===== config.mk =====
export PLATFORM = ihp-sg13g2
export DESIGN_NAME = fir_decim_mac
export DESIGN_NICKNAME = d
export VERILOG_FILES = /design/src/rtl/fir_decim_mac_pkg.sv /design/src/rtl/fir_sample_ram.sv /design/src/rtl/fir_decim_mac.sv
export SDC_FILE = /design/constraint.sdc
export NUM_CORES = 1
export LEC_CHECK = 0
export ABC_AREA = 0
export BUFFER_PORTS_ARGS = -buffer_cell sg13g2_buf_2
export CORE_MARGIN = 20
export CORE_UTILIZATION = 45
export CTS_BUF_LIST = sg13g2_buf_4 sg13g2_buf_8
export DETAILED_ROUTE_END_ITERATION = 10
export GPL_TIMING_DRIVEN = 0
export PLACE_DENSITY = 0.65
export SYNTH_ARGS = -nofsm -noshare
export SYNTH_HDL_FRONTEND = slang
export SYNTH_HIERARCHICAL = 1
export SYNTH_SLANG_ARGS = --single-unit

===== constraint.sdc =====
create_clock -name clk -period 8.75 [get_ports clk]
set_input_delay 0.875 -clock clk [delete_from_list [all_inputs] [get_ports clk]]
set_output_delay 0.875 -clock clk [all_outputs]
set_load 0.01 [all_outputs]

===== src/rtl/fir_decim_mac_pkg.sv =====
// Shared types and constants for the time-multiplexed decimating FIR (package fir_pkg).
package fir_pkg;

    localparam int DEF_INPUT_WIDTH = 16;
    localparam int DEF_COEFF_WIDTH = 8;
    localparam int DEF_NUM_TAPS    = 37;

    typedef enum logic [1:0] {IDLE, MAC, FLUSH, DONE} fir_state_t;

    typedef logic signed [DEF_COEFF_WIDTH-1:0] coeff_arr_t [DEF_NUM_TAPS];

    // Symmetric 37-tap lowpass; DC gain 515.
    localparam coeff_arr_t DEF_COEFFS = '{
        8'sd8,    8'sd6,    8'sd0,   -8'sd7,  -8'sd10,  -8'sd8,    8'sd0,   8'sd10,
        8'sd14,   8'sd11,   8'sd0,  -8'sd15,  -8'sd22, -8'sd18,    8'sd0,   8'sd30,
        8'sd75,   8'sd120,  8'sd127, 8'sd120,  8'sd75,   8'sd30,   8'sd0,  -8'sd18,
       -8'sd22,  -8'sd15,   8'sd0,   8'sd11,   8'sd14,   8'sd10,   8'sd0,  -8'sd8,
       -8'sd10,  -8'sd7,    8'sd0,   8'sd6,    8'sd8
    };

    function automatic int calcAccWidth(input coeff_arr_t c, input int in_width);
        int s;
        s = 0;
        for (int i = 0; i < DEF_NUM_TAPS; i++) begin
            s += (c[i] < 0) ? -int'(c[i]) : int'(c[i]);
        end
        return $clog2(s) + in_width;
    endfunction

endpackage


===== src/rtl/fir_sample_ram.sv =====
// Circular sample buffer: one write port and one read port with a registered (1-cycle) read.
module fir_sample_ram #(
    parameter int WIDTH  = 16,
    parameter int DEPTH  = 37,
    parameter int ADDR_W = $clog2(DEPTH)
) (
    input  logic              clk,
    input  logic              we_i,
    input  logic [ADDR_W-1:0] waddr_i,
    input  logic [WIDTH-1:0]  wdata_i,
    input  logic [ADDR_W-1:0] raddr_i,
    output logic [WIDTH-1:0]  rdata_o
);

    logic [WIDTH-1:0] mem_q [DEPTH];
    logic [WIDTH-1:0] rdata_q;

    always_ff @(posedge clk) begin
        if (we_i) begin
            mem_q[waddr_i] <= wdata_i;
        end
        rdata_q <= mem_q[raddr_i];
    end

    assign rdata_o = rdata_q;

endmodule


===== src/rtl/fir_decim_mac.sv =====
// Decimating FIR with a single MAC that walks the sample history once per DECIM accepts.
// Optional FIR_DECIM_ROUND_EN: round-half-up with positive saturation in the output stage.
module fir_decim_mac
    import fir_pkg::*;
#(
    parameter int INPUT_WIDTH  = DEF_INPUT_WIDTH,
    parameter int COEFF_WIDTH  = DEF_COEFF_WIDTH,
    parameter int NUM_TAPS     = DEF_NUM_TAPS,
    parameter logic signed [COEFF_WIDTH-1:0] COEFFS [NUM_TAPS] = DEF_COEFFS,
    parameter int DECIM        = 4,
    parameter int ACC_WIDTH    = calcAccWidth(DEF_COEFFS, DEF_INPUT_WIDTH),
    parameter int OUTPUT_WIDTH = 26
) (
    input  logic                    clk,
    input  logic                    rst,
    input  logic                    valid_in,
    input  logic [INPUT_WIDTH-1:0]  din,
    output logic                    ready_in,
    output logic                    valid_out,
    output logic [OUTPUT_WIDTH-1:0] dout
);

    localparam int PTR_W  = $clog2(NUM_TAPS);
    localparam int FILL_W = $clog2(NUM_TAPS + 1);
    localparam int PH_W   = (DECIM > 1) ? $clog2(DECIM) : 1;
    localparam int PROD_W = INPUT_WIDTH + COEFF_WIDTH;
    localparam logic [PTR_W-1:0] LAST_IDX = PTR_W'(NUM_TAPS - 1);

    fir_state_t state_q, state_d;
    logic ready_q, ready_d, issue, flush_q;
    logic [PTR_W-1:0]  wr_ptr_q, rd_ptr_q, tap_q, s1_tap_q;
    logic [PH_W-1:0]   phase_q;
    logic [FILL_W-1:0] fill_q;
    logic s1_vld_q, s1_first_q, s1_last_q, s1_use_q;
    logic s2_vld_q, s2_first_q, s2_last_q;
    logic [INPUT_WIDTH-1:0]        rd_data;
    logic signed [PROD_W-1:0]      prod_q, prod_d;
    logic signed [ACC_WIDTH-1:0]   acc_q, acc_d;
    logic [OUTPUT_WIDTH-1:0]       dout_q, dout_d;

    wire accept  = valid_in && ready_q;
    wire trigger = accept && (phase_q == PH_W'(DECIM - 1));

    fir_sample_ram #(.WIDTH(INPUT_WIDTH), .DEPTH(NUM_TAPS), .ADDR_W(PTR_W)) u_ram (
        .clk     (clk),
        .we_i    (accept),
        .waddr_i (wr_ptr_q),
        .wdata_i (din),
        .raddr_i (rd_ptr_q),
        .rdata_o (rd_data)
    );

    always_ff @(posedge clk) begin
        if (!rst) state_q <= IDLE;
        else      state_q <= state_d;
    end

    always_comb begin
        state_d = state_q;
        case (state_q)
            IDLE:    if (trigger) state_d = MAC;
            MAC:     if (tap_q == LAST_IDX) state_d = FLUSH;
            FLUSH:   if (flush_q) state_d = DONE;
            DONE:    state_d = IDLE;
            default: state_d = IDLE;
        endcase
    end

    // ready is registered from the next state so it is low throughout reset.
    always_comb begin
        issue     = (state_q == MAC);
        valid_out = (state_q == DONE);
        ready_d   = (state_d == IDLE);
    end

    always_ff @(posedge clk) begin
        if (!rst) begin
            ready_q  <= 1'b0;
            wr_ptr_q <= '0;
            phase_q  <= '0;
            fill_q   <= '0;
            tap_q    <= '0;
            rd_ptr_q <= '0;
            flush_q  <= 1'b0;
        end else begin
            ready_q <= ready_d;
            if (accept) begin
                wr_ptr_q <= (wr_ptr_q == LAST_IDX) ? '0 : wr_ptr_q + PTR_W'(1);
                phase_q  <= trigger ? '0 : phase_q + PH_W'(1);
                if (fill_q != FILL_W'(NUM_TAPS)) fill_q <= fill_q + FILL_W'(1);
            end
            // Tap 0 reads the slot being written by the triggering accept.
            if (state_q == IDLE) begin
                tap_q    <= '0;
                rd_ptr_q <= wr_ptr_q;
            end else if (issue) begin
                tap_q    <= tap_q + PTR_W'(1);
                rd_ptr_q <= (rd_ptr_q == '0) ? LAST_IDX : rd_ptr_q - PTR_W'(1);
            end
            flush_q <= (state_q == FLUSH) && !flush_q;
        end
    end

    always_comb begin
        prod_d = '0;
        if (s1_use_q) prod_d = PROD_W'($signed(rd_data)) * PROD_W'(COEFFS[s1_tap_q]);
    end

    assign acc_d = s2_first_q ? ACC_WIDTH'(prod_q) : acc_q + ACC_WIDTH'(prod_q);

    always_ff @(posedge clk) begin
        if (!rst) begin
            s1_vld_q   <= 1'b0;
            s1_first_q <= 1'b0;
            s1_last_q  <= 1'b0;
            s1_use_q   <= 1'b0;
            s1_tap_q   <= '0;
            s2_vld_q   <= 1'b0;
            s2_first_q <= 1'b0;
            s2_last_q  <= 1'b0;
            prod_q     <= '0;
            acc_q      <= '0;
            dout_q     <= '0;
        end else begin
            s1_vld_q   <= issue;
            s1_first_q <= (tap_q == '0);
            s1_last_q  <= (tap_q == LAST_IDX);
            s1_use_q   <= (FILL_W'(tap_q) < fill_q);
            s1_tap_q   <= tap_q;
            s2_vld_q   <= s1_vld_q;
            s2_first_q <= s1_first_q;
            s2_last_q  <= s1_last_q;
            prod_q     <= prod_d;
            if (s2_vld_q) acc_q <= acc_d;
            if (s2_vld_q && s2_last_q) dout_q <= dout_d;
        end
    end

    generate
        if (ACC_WIDTH == OUTPUT_WIDTH) begin : g_out_full
            assign dout_d = acc_d;
        end else begin : g_out_narrow
`ifdef FIR_DECIM_ROUND_EN
            localparam logic [ACC_WIDTH-1:0] HALF = ACC_WIDTH'(1) << (ACC_WIDTH - OUTPUT_WIDTH - 1);
            logic [ACC_WIDTH-1:0] rnd;
            logic unused_rnd_lsbs;
            assign rnd = acc_d + HALF;
            assign unused_rnd_lsbs = ^rnd[ACC_WIDTH-OUTPUT_WIDTH-1:0];
            // A non-negative acc that turns negative after rounding has overflowed.
            assign dout_d = (!acc_d[ACC_WIDTH-1] && rnd[ACC_WIDTH-1]) ?
                            {1'b0, {(OUTPUT_WIDTH-1){1'b1}}} : rnd[ACC_WIDTH-1 -: OUTPUT_WIDTH];
`else
            logic unused_acc_lsbs;
            assign unused_acc_lsbs = ^acc_d[ACC_WIDTH-OUTPUT_WIDTH-1:0];
            assign dout_d = acc_d[ACC_WIDTH-1 -: OUTPUT_WIDTH];
`endif
        end
    endgenerate

    assign ready_in = ready_q;
    assign dout     = dout_q;

endmodule


==> flow_results.org, run 1 <==
** Status
- Outcome :: finished, violations left
- Failing checks :: max-fanout violations

** CTS
- Post-CTS Setup Repair Bufs :: 0
- TritonCTS created 109 clock buffers.
- After clock tree synthesis, the clock-pin slew on the worst setup and hold paths is roughly 0.040 ns.
- Clock sinks :: 726
- After clock tree synthesis, the repair step resized 0 gates.
- CTS built an H-tree with a depth of 4.
- Hold repair after CTS inserted 0 buffers.
- TritonCTS built the clock tree.
- Counting along the longest clock path gives a buffer depth of 3.
- For the worst-skew pair, the clock arrives at the later sink with an insertion delay of approximately 0.40 ns.
- Clock root buffer :: sg13g2_buf_8

** Finish
- Fin cells :: roughly 4,800
- Number of fillers in the final layout :: between 8,000 and 9,000
- Of the cells placed in the final design, the portion with a size suffix greater than 1 is ~8.3%.
- At the end of the flow, the number of nets in the layout was roughly 4,800.
- The number of antenna diodes in the final layout is 0.
- Compared with the post-synthesis result, the final layout area differs by 13.2%.

** Global routing
- Vias in the first global route :: ~30,000
- The total overflow left after global routing is 0.
- The number of antenna violations at the first check in global routing was 6.
- Total track usage :: approximately a tenth
- The first global-routing pass estimated roughly 230,000 um of wire.
- Entering global routing, the biggest net connects 17 pins.

** Synthesis
- Top cells by area in the synthesized netlist :: sg13g2_dfrbpq_1 (47%), sg13g2_mux2_1 (15%), sg13g2_mux4_1 (8.2%), sg13g2_xnor2_1 (3.7%), sg13g2_buf_8 (2.9%)
- Counting distinct cell types in the post-synthesis netlist gives 44.
- The most used flip-flop cell after synthesis is sg13g2_dfrbpq_1.
- Most common library cells after synthesis :: sg13g2_dfrbpq_1 (726), sg13g2_mux2_1 (623), sg13g2_nor2_1 (286), sg13g2_nand2_1 (250), sg13g2_buf_1 (228)
- Sequential cells were found to cover between 40 and 50% of the synthesized design area.
- Most used standard cell by instance count after synthesis :: sg13g2_dfrbpq_1
- Synthesis produced about 3,700 cells.
- Number of warnings printed during yosys synthesis :: 4
- In this run the biggest area consumer among cell types represents a little under half of the synthesized area.
- The biggest area contributor in the post-synthesis netlist is sg13g2_dfrbpq_1.
- Synth Area per Inst :: roughly 21 sq um
- Count of state elements after synthesis :: between 700 and 800
- Summing every instance area after synthesis gives between 70,000 and 80,000 sq um.

** Timing
- Between clock sinks in the finished design, the worst skew comes to approximately 0.016 ns.
- Setup total negative slack on the finished layout was measured at 0 ns.
- The count of final max-slew check failures came to 0.
- Headroom to the max-slew limit came out at approximately 73%.
- Setup violations remaining at the end of the flow were counted as 0.
- Timing would allow up to approximately 0.20 GHz.
- In the finished design, the share of the clock period the worst path needs comes to around three fifths.
- Minimum clock period after layout :: a little over 5 ns
- Actual slew at the worst max-slew pin :: between 0.6 and 0.7 ns
- Final Hold Vio Count :: 0
- RSZ-0062 raised after global routing :: no
- Minimum setup slack in the final design :: about 3.7 ns
- Max-fanout violation count :: 1

** Power
- In this run, the combinational gates consume 7.8% of the power.
- Maximum ir drop on the vdd rail :: 0.00179 V
- Cell internal power was estimated by the tool at approximately 5800 uW.
- In this run the power spent charging and discharging nets is 1200 uW.
- Leakage power :: ~5.5 uW
- Of the total power, the share spent switching nets is between 10% and 20%.
- Registers are responsible for between 60% and 70% of the overall power.
- Fraction of power consumed by the clock network :: between 20% and 30%
- P per Cell Area :: 82.0 nW/um^2

** Setup path
- For the worst setup path, the data required time is 8.92 ns.
- Endpoint class of the critical path :: flop
- The worst setup path is launched from a flop.
- Class of the most critical setup path :: reg -> reg
- Among all stages on the critical path, the largest delay is contributed by sg13g2_nor3_1.
- On the worst path, the slowest cell contributes a delay of ~0.28 ns.
- Worst path most repeated cell :: sg13g2_a221oi_1
- In this run the worst path has a maximum fanout of 8.
- At the worst endpoint, the arrival time is 5.27 ns.

** Worst hold path
- The min-delay analysis places its worst path in the category reg -> reg.

** Floorplanning
- Number of placement rows :: 107
- The design received a total of 0 well taps at floorplan.
- The die covers a little over 200,000 sq um.
- In this run the horizontal extent of the chip is 449 um.
- Die Span Y :: between 400 and 500 um
- I/O Pins :: 47
- Starting density of the core :: between 40 and 50%
- The core region is around 170,000 sq um.

** Placed design
- At the end of routability-driven placement, the weighted congestion stood at ~0.46.
- Count of placed standard cells including taps :: around 4,700
- Post-place setup slack :: 3.60 ns
- Buffers placed on the I/O ports in this run total 29.
- Detailed Place HPWL :: between 100,000 and 150,000 um

** Route
- Final ANT Viol Nets :: 0
- In the routed design, unresolved DRC markers number 0.
- DRT Wirelength :: 161,000 um
- Via Count :: between 20,000 and 30,000
- Post-detailed-route via-to-cell ratio :: ~6.1
- Number of optimization iterations in the first detailed-route pass :: 5
- Number of DRC markers after the initial detailed-route iteration :: roughly 1,700
- Dividing the detail-routed wire length by the instance count gives between 30 and 40 um.

** Job
- Maximum Capacitance Violations :: 0
## layer usage
layer	wire, um	GRT usage, %	part of all wire [%]
Metal3	67100	15.5	42
Metal2	86900	25.6	54
Metal5	138	0	0.086
Metal4	6640	0.490	4.1
## state kept, by name, summed over array words and instances (netlist names), 2 cells and up
signal,cells
u_ram/mem_q,592
acc_q,26
dout,26
prod_q,23
u_ram/rdata_o,16
fill_q,6
rd_ptr_q,6
s1_tap_q,6
tap_q,6
wr_ptr_q,6
phase_q,2
state_q,2
## critical path: cells and delay by family (launching register included)
kind | cells | cell delay (ns)
multiplexers | 1 | 0.20
buffers and inverters | 10 | 1.28
AO/OA/AOI/OAI | 11 | 1.61
AND/OR/NAND/NOR | 11 | 1.57
flip-flops | 1 | 0.19
## path summary, 6_finish.rpt
check                                 start          to  slack (ns)  depth (start not counted)
worst min register to register   s1_first_q  s2_first_q        0.26                          1
worst max-delay path            s1_tap_q[0]  prod_q[18]        3.65                         33
worst min-delay path             s1_first_q  s2_first_q        0.26                          1
worst max register to register  s1_tap_q[0]  prod_q[18]        3.65                         33
## kinds of logic (layout without fill, tap and decap cells)
group | Yosys count | count (layout) | share of synthesized area [%]
xor gates and xnor gates | 254 | 254 | 4.90
muxes | 785 | 785 | 23.2
other | 2 | 726 | 0.0193
buffers and inverters | 487 | 864 | 7.66
AOI/OAI and AO/OA | 471 | 471 | 6.32
DFF | 726 | 726 | 47.3
and+or+nand+nor | 944 | 944 | 10.6
## layout by cell type (no fill, tap or decap), types with 31 or more instances in the layout
master           Yosys  routed
sg13g2_buf_4        56      56
sg13g2_dfrbpq_1    726     726
sg13g2_inv_1        71      72
sg13g2_nand2_1     250     250
sg13g2_mux2_1      623     623
sg13g2_a21oi_1     136     136
sg13g2_nor2b_1      34      34
sg13g2_a21o_1       45      45
sg13g2_a221oi_1     31      31
sg13g2_a22oi_1      51      51
sg13g2_nand3_1      60      60
sg13g2_mux4_1      162     162
sg13g2_buf_1       228     460
sg13g2_nor2_1      286     286
sg13g2_o21ai_1     197     197
sg13g2_or2_1        37      37
sg13g2_buf_2        25      54
sg13g2_buf_8        93     207
sg13g2_nand2b_1     62      62
sg13g2_xor2_1       62      62
sg13g2_xnor2_1     192     192
sg13g2_tiehi         2     726
sg13g2_nor3_1       44      44
sg13g2_and2_1       55      55
## stage by stage
stage               hold WS (ns)  total power (uW)  instance area, sq um  util, %
floorplan                  0.238              5060                 80500        -
global placement           0.251              5170                 80800     48.9
detailed placement         0.254              5210                 82500     49.9
CTS                        0.263              6980                 85200     51.5
global route               0.274              7170                 85200     51.5
finish                     0.261              6980                 85200     51.5
## layout make-up
| class | instances | area, sq um | area share (%) |
|---|---|---|---|
| buffer | 412 | 5340 | 6.27 |
| clock buffer | 114 | 2690 | 3.16 |
| clock inverter | 2 | 23.6 | 0.0277 |
| inverter | 75 | 419 | 0.492 |
| multi-input combinational | 2454 | 33900 | 39.8 |
| sequential | 726 | 35600 | 41.8 |
| tie | 726 | 5270 | 6.19 |
| timing repair buffer | 261 | 1950 | 2.29 |
## power groups by stage
stage	clock (uW)	sequential (uW)	combinational, uW
2_1_floorplan	0	4660	396
3_3_place_gp	0	4670	501
3_5_place_dp	0	4670	537
4_1_cts	1820	4630	539
5_1_grt	1940	4630	599
6_report	1810	4630	545
(Power assumes the default switching activity.)
==> inputs of run 2 (changes only) <==
- PLACE_DENSITY: 0.65 -> 0.67
- clock period: 8.75 -> 4.3 ns (I/O delays scaled with it)
==> run 2 against run 1 <==
  * The flow still finishes with violations (max-fanout violations)
  * Critical path depth decreased by 1
  * Maximum frequency increased by 24%
  * Cell area increased by 1.2%
  * Sequential power increased by 100%
  * Critical endpoint is now prod_q[22]
  * Largest cell class unchanged
==> flow_results.org, run 2 (synthesis gave the netlist of run 1 again) <==
** Status
- The flow ran to the end, but the final reports show violations.
- The checks that failed: max-fanout violations.

** Timing
- Final Hold Vio Count :: 0
- The worst path in the final design needs a cycle of a little over 4 ns, including I/O delays and setup.
- The count of final max-slew check failures came to 0.
- The worst pin sits at a relative slew slack of 73.4%.
- Peak Freq :: between 0.2 and 0.25 GHz
- Minimum hold slack :: around 0.26 ns
- Worst Clk Skew :: 0.0129 ns
- For the pin with the worst max-slew slack, the measured transition is roughly 0.67 ns.
- Setup violations remaining at the end of the flow were counted as 0.
- Max-fanout violation count :: 1
- Share of the clock period used by the worst path :: between 90% and 100%

** Floorplanning
- Number of placement rows :: 107
- Well Taps :: 0
- 47 I/O pins were placed.
- For this configuration, the core starts out at a cell density of roughly 46%.
- Die Span Y :: 449 um
- Die outline width :: around 450 um
- Std-Cell Core Area :: roughly 170,000 sq um
- Die ar. :: 202,000 sq um

** Route
- In the routed layout, each cell is associated on average with a via count of roughly 6.2.
- Detailed routing inserted a total of between 20,000 and 30,000 vias.
- Number of DRC markers after the initial detailed-route iteration :: 1,793
- Final ANT Viol Nets :: 0
- After detailed routing, the number of remaining DRC violations is 0.
- DRT Wirelength :: 167,000 um
- Dividing the detail-routed wire length by the instance count gives around 35 um.
- The first TritonRoute pass finished after 6 iterations.

** Setup path
- Class of the most critical setup path :: reg -> reg
- Req. time, crit path :: approximately 4.5 ns
- The worst setup path is captured at a flop.
- In this design, the critical path's most frequently occurring cell is sg13g2_a221oi_1.
- The largest single stage delay on the critical path is around 0.21 ns.
- Worst-path maximum fanout :: 8
- On the critical path, the stage with the largest delay is an instance of sg13g2_a221oi_1.
- CP Buf/Inv Count :: 10
- Cell type group with the largest total delay on the critical path :: compound AO/OA/AOI/OAI gates
- CP Data Arrival Time :: approximately 4.3 ns
- STA classifies the critical path startpoint as a flop.

** Job
- Maximum Capacitance Violations :: 0

** Finish
- Number of diodes added for antenna fixing :: 0
- Number of flip-flops under the largest register name :: ~590
- Biggest register :: u_ram/mem_q
- At the end of the flow, the number of nets in the layout was between 4,000 and 5,000.
- Relative to the synthesized area, the layout overhead comes to 14.5%.
- The library cells used most frequently in the layout, excluding fill and tap cells, are sg13g2_tiehi (726), sg13g2_dfrbpq_1 (721), sg13g2_mux2_1 (623), sg13g2_buf_1 (492), sg13g2_nor2_1 (282).
- The post-route netlist has about a tenth of its cells at a drive strength greater than 1.
- Leading cell type in the layout, fill and taps excluded :: sg13g2_tiehi
- The finished layout holds 4,843 standard cells, fillers aside.
- Cells fill 52.2% of the core in the end.
- Final instance area :: around 86,000 sq um

** Power
- For this design the ratio of total power to cell area is between 150 and 200 nW/um^2.
- Maximum ir drop on the vdd rail :: approximately 0.0037 V
- Leakage power :: between 5 and 6 uW
- Post-layout power :: ~14,000 uW

** Global routing
- GRT overflow :: 0
- Number of antenna violations at the first check in global routing :: 4
- Entering global routing, the biggest net connects 17 pins.
- Wire length of the first global-routing pass :: between 200,000 and 250,000 um
- In the global route stage, overall resource usage came out at 10.5%.
- The number of global-route vias before repair was roughly 30,000.

** Placed design
- Final Wtd Congestion :: ~0.46
- After detailed placement, the total cell area comes to 82,500 sq um.
- Count of placed standard cells including taps :: 4,654
- The wire-length estimate of the detail-placed layout is ~130,000 um.
- Port buffering added 29 buffers.

** Worst hold path
- Class of the tightest hold or removal check :: reg -> reg

** CTS
- Counting every sink on the clock net gives roughly 730.
- Clock root buffer :: sg13g2_buf_8
- Buffers inserted during clock tree synthesis total 110.
- Number of hold-repair buffers added at the cts stage :: 0
- CTS clk-pin slew, worst paths :: about 0.030 ns
- TritonCTS built the clock tree.
- Maximum clock path buffer count :: 3
- Count of H-tree levels built during CTS :: 4
- Clock latency on the worst-skew pair :: approximately 0.39 ns
run 2: changes by cell type in the layout (fill, tap and decap cells not counted), moves of 9 or more:
cell	previous run	this run
sg13g2_buf_1	460	492
sg13g2_buf_2	54	69
sg13g2_buf_4	56	65
sg13g2_buf_8	207	220
run 2: metal layers:
metal / up-vias / GRT usage [%] / wire, um
Metal5: - / 0 / 174
Metal4: 22 / 1.01 / 10300
Metal3: 1023 / 16.5 / 71700
Metal2: 13800 / 25.4 / 84900
Metal1: 15100 / - / -
run 2: layout make-up:
class	instances	area, sq um
inverter	75	419
tie	726	5270
timing repair buffer	335	2810
multi-input combinational	2454	34000
clock buffer	116	2740
clock inverter	4	34.5
buffer	407	5330
sequential	726	35600
fill	8892	79000
run 2: through the flow:
step | worst slack (ns) | TNS, ns
2_1_floorplan | 0.722 | 0
3_3_place_gp | 0.0826 | 0
3_5_place_dp | -0.509 | -1.96
4_1_cts | 0.000529 | 0
5_1_grt | -0.0816 | -0.281
6_report | 0.195 | 0
run 2: worst register-to-register path, delay by kind of cell, from the launching register on:
kind / cells / stage delay [ns]
AOI/OAI and AO/OA: 16 / 2.09
buffers and inverters: 10 / 0.97
xor gates and xnor gates: 1 / 0.15
DFF: 1 / 0.19
and+or+nand+nor: 5 / 0.54
run 2: timing repair:
action / CTS / global route
setup buffers: 19 / 56
setup endpoints to repair: 6 / 6
pin swaps: 21 / 72
gates resized for setup: 29 / 72
run 2: final timing paths:
path | start | to | slack (ns) | cells after the start
max reg2reg | s1_tap_q[4] | prod_q[22] | 0.19 | 32
min reg2reg | s1_vld_q | s2_vld_q | 0.26 | 1
max | s1_tap_q[4] | prod_q[22] | 0.19 | 32
min | s1_vld_q | s2_vld_q | 0.26 | 1
run 2: where the power goes:
group | total (uW) | internal [uW] | switching (uW)
logic | 1150 | 472 | 675
clock network | 3730 | 1990 | 1730
registers | 9420 | 9360 | 59.5
==> inputs of run 3 (changes only) <==
- RECOVER_POWER: unset -> 100
==> run 3 against run 2 <==
  * The run still ends with max-fanout violations unresolved
  * First-iteration DRC count is 6.6% higher
  * Worst hold slack hardly changed
  * Register-to-register slack hardly changed
  * Via count is 0.22% lower
  * Cell count stayed put
  * Critical path depth stayed put
  * Largest cell class unchanged
  * Flip-flop and latch count stayed put
  * Total power hardly changed
  * Count of clock-buffer cells in the layout stayed put
  * Cell area is 1.4% lower
  * Largest power group unchanged
  * Sequential power hardly changed
  * Clock power hardly changed
==> flow_results.org, run 3 (synthesis gave the netlist of run 1 again) <==
** Timing
- The number of max-fanout violations in the final report came to 1.
- The clock arrives with about 0.013 ns of skew.
- Number of endpoints failing setup at the final stage :: 0
- The worst path meets setup with 0.190 ns of slack.
- Share of the clock period used by the worst path :: a little over nine tenths
- Derived from the worst setup path, the maximum achievable clock frequency is between 0.2 and 0.25 GHz.
- The count of final max-slew check failures came to 0.
- Rel. slew slack :: 73.4%
- The final number of hold-violating endpoints came to 0.
- Actual slew at the worst max-slew pin :: 0.668 ns
- Adding up every negative setup slack in the final design gives 0 ns.
- Minimum clock period after layout :: roughly 4.1 ns

** Route
- Average wire length per cell after detail routing :: 34.5 um
- The detail route stage leaves a number of antenna-violating nets equal to 0.
- The first detailed-routing pass ran for 5 iterations.
- Number of DRC violations after detailed routing :: 0
- Number of DRC markers after the initial detailed-route iteration :: ~1,900
- The routed design has 167,000 um of wire.
- Post-detailed-route via-to-cell ratio :: a little over 6
- Via Count :: ~30,000

** Global routing
- GRT overflow :: 0
- The number of global-route vias before repair came to 30,000.
- The first global-routing pass estimated about 240,000 um of wire.
- Number of antenna violations at the first check in global routing :: 4
- Largest net degree at the start of global routing :: 17
- Total track usage :: 10.5%

** Placed design
- Detailed Place HPWL :: 132,000 um
- Input and output buffers added on the ports amount to 29.
- Summing all placed instances gives a cell area of 82,500 sq um.
- Prior to clock tree synthesis, the placed netlist has a worst setup slack of -0.509 ns.
- After detailed placement, the design holds a cell count of 4,654.
- Final Wtd Congestion :: roughly 0.46

** Setup path
- Data on the critical path is required at its endpoint by 4.54 ns.
- Kind of start point of the critical path :: flop
- Maximum single-stage delay on the critical path :: between 0.2 and 0.25 ns
- Slowest stage cell, crit path :: sg13g2_a221oi_1
- STA classifies the critical path endpoint as a flop.
- Data on the critical path arrives at its endpoint at 4.35 ns.
- The critical path in this run is classified as reg -> reg.
- Worst-path maximum fanout :: 8
- For the worst flop-to-flop path, the logic depth is 32.
- The most numerous cell type found on the critical path is sg13g2_a221oi_1.

** CTS
- Clock root buffer :: sg13g2_buf_8
- Clock sinks :: between 700 and 800
- In this run the number of H-tree levels came out at 4.
- For this design, the CTS-stage hold fixing added 0 buffers.
- CTS clk-pin slew, worst paths :: about 0.030 ns
- Clock latency on the worst-skew pair, taken at its later pin, is ~0.40 ns.
- In this run the deepest clock path goes through 3 buffers.
- TritonCTS built the clock tree.
- Number of buffers created by CTS :: 110

** Floorplanning
- The die is between 400 and 500 um wide.
- During tapcell insertion the tool placed 0 well taps.
- The initialized floorplan defines around 110 standard-cell rows.
- Die Span Y :: approximately 450 um
- The core region is around 170,000 sq um.
- The floorplan step defined a die boundary enclosing just over 200,000 sq um.
- For this design the top-level I/O count stands at between 40 and 50.
- Once the floorplan was initialized, standard cells occupied 45.5% of the core.

** Finish
- The final layout contains around 4,900 nets.
- Fin cells :: ~4,800
- Leaving out fill and tap cells, the most frequent cell in the layout is sg13g2_tiehi.
- 0 antenna diodes ended up in the layout.
- Share of layout cells above drive strength 1 :: 7.02%
- The top cell types in the final layout, fill and taps aside, are sg13g2_tiehi (726), sg13g2_dfrbpq_1 (721), sg13g2_mux2_1 (623), sg13g2_buf_1 (596), sg13g2_nor2_1 (288).
- Final instance area :: about 85,000 sq um
- The area growth from synthesis to layout is 13.0%.
- Number of flip-flops under the largest register name :: 592
- Biggest register :: u_ram/mem_q

** Power
- IR analysis of the VDD net gives a maximum drop of around 0.0037 V.
- Leakage power :: 5.48 uW
- Overall power consumption after layout is estimated at 14,300 uW.
- P per Cell Area :: roughly 170 nW/um^2

** Worst hold path
- Worst hold stages :: 1
- Class of the tightest hold or removal check :: reg -> reg

** Job
- Across the run, the number of max-cap violations was 0.

** Status
- The flow ran to the end, but the final reports show violations.
- The checks that failed: max-fanout violations.
run 3: cell count changes in the layout (fill, tap and decap cells not counted), moves of 3 or more:
cell            before  now
sg13g2_nor2b_1      31   34
sg13g2_buf_8       220  173
sg13g2_buf_2        69   41
sg13g2_buf_4        65   37
sg13g2_nor2_1      282  288
sg13g2_buf_1       492  596
sg13g2_nor2b_2      12    9
sg13g2_nor2_2       26   20
run 3: cell type report:
class | count | area, sq um
Buffer | 407 | 4290
Sequential cell | 726 | 35600
Tie cell | 726 | 5270
Clock buffer | 116 | 2740
Inverter | 75 | 419
Multi-Input combinational cell | 2454 | 33900
Clock inverter | 4 | 34.5
Timing Repair Buffer | 335 | 2760
Fill cell | 9014 | 80200
run 3: worst paths after layout:
kind | from | endpoint | slack (ns)
worst max-delay path | s1_tap_q[4] | prod_q[22] | 0.19
worst min-delay path | s1_vld_q | s2_vld_q | 0.26
worst min register to register | s1_vld_q | s2_vld_q | 0.26
worst max register to register | s1_tap_q[4] | prod_q[22] | 0.19
run 3: where the power goes:
part / switching (uW) / total [uW] / internal, uW
sequential: 59.5 / 9420 / 9360
clock: 1730 / 3720 / 1990
combinational: 676 / 1150 / 469
total: 2470 / 14300 / 11800
run 3: timing repair:
action / CTS / global route
endpoints found under the setup margin: 6 / 6
pin swaps: 21 / 72
gates resized for setup: 29 / 72
setup buffers: 19 / 56
run 3: worst max-delay path: cells and delay by family, from the launching register on:
family          cells  cell delay, ns
xor+xnor            1            0.15
compound gates     16            2.09
buf+inv            10            0.97
flops               1            0.19
simple gates        5            0.54
run 3: per-stage QoR:
| stage | utilization (%) | hold WS [ns] |
|---|---|---|
| floorplan | - | 0.238 |
| global placement | 48.9 | 0.249 |
| detailed placement | 49.9 | 0.252 |
| CTS | 51.7 | 0.210 |
| global route | 51.5 | 0.208 |
| finish | 51.5 | 0.261 |
run 3: routing by layer:
layer / track usage [%] / vias to the layer above / share of wire (%) / wire, um
Metal4: 1.01 / 20 / 6.0 / 9980
Metal1: - / 15100 / - / -
Metal2: 25.4 / 13800 / 51 / 85400
Metal5: 0 / - / 0.054 / 91
Metal3: 16.5 / 958 / 43 / 71900
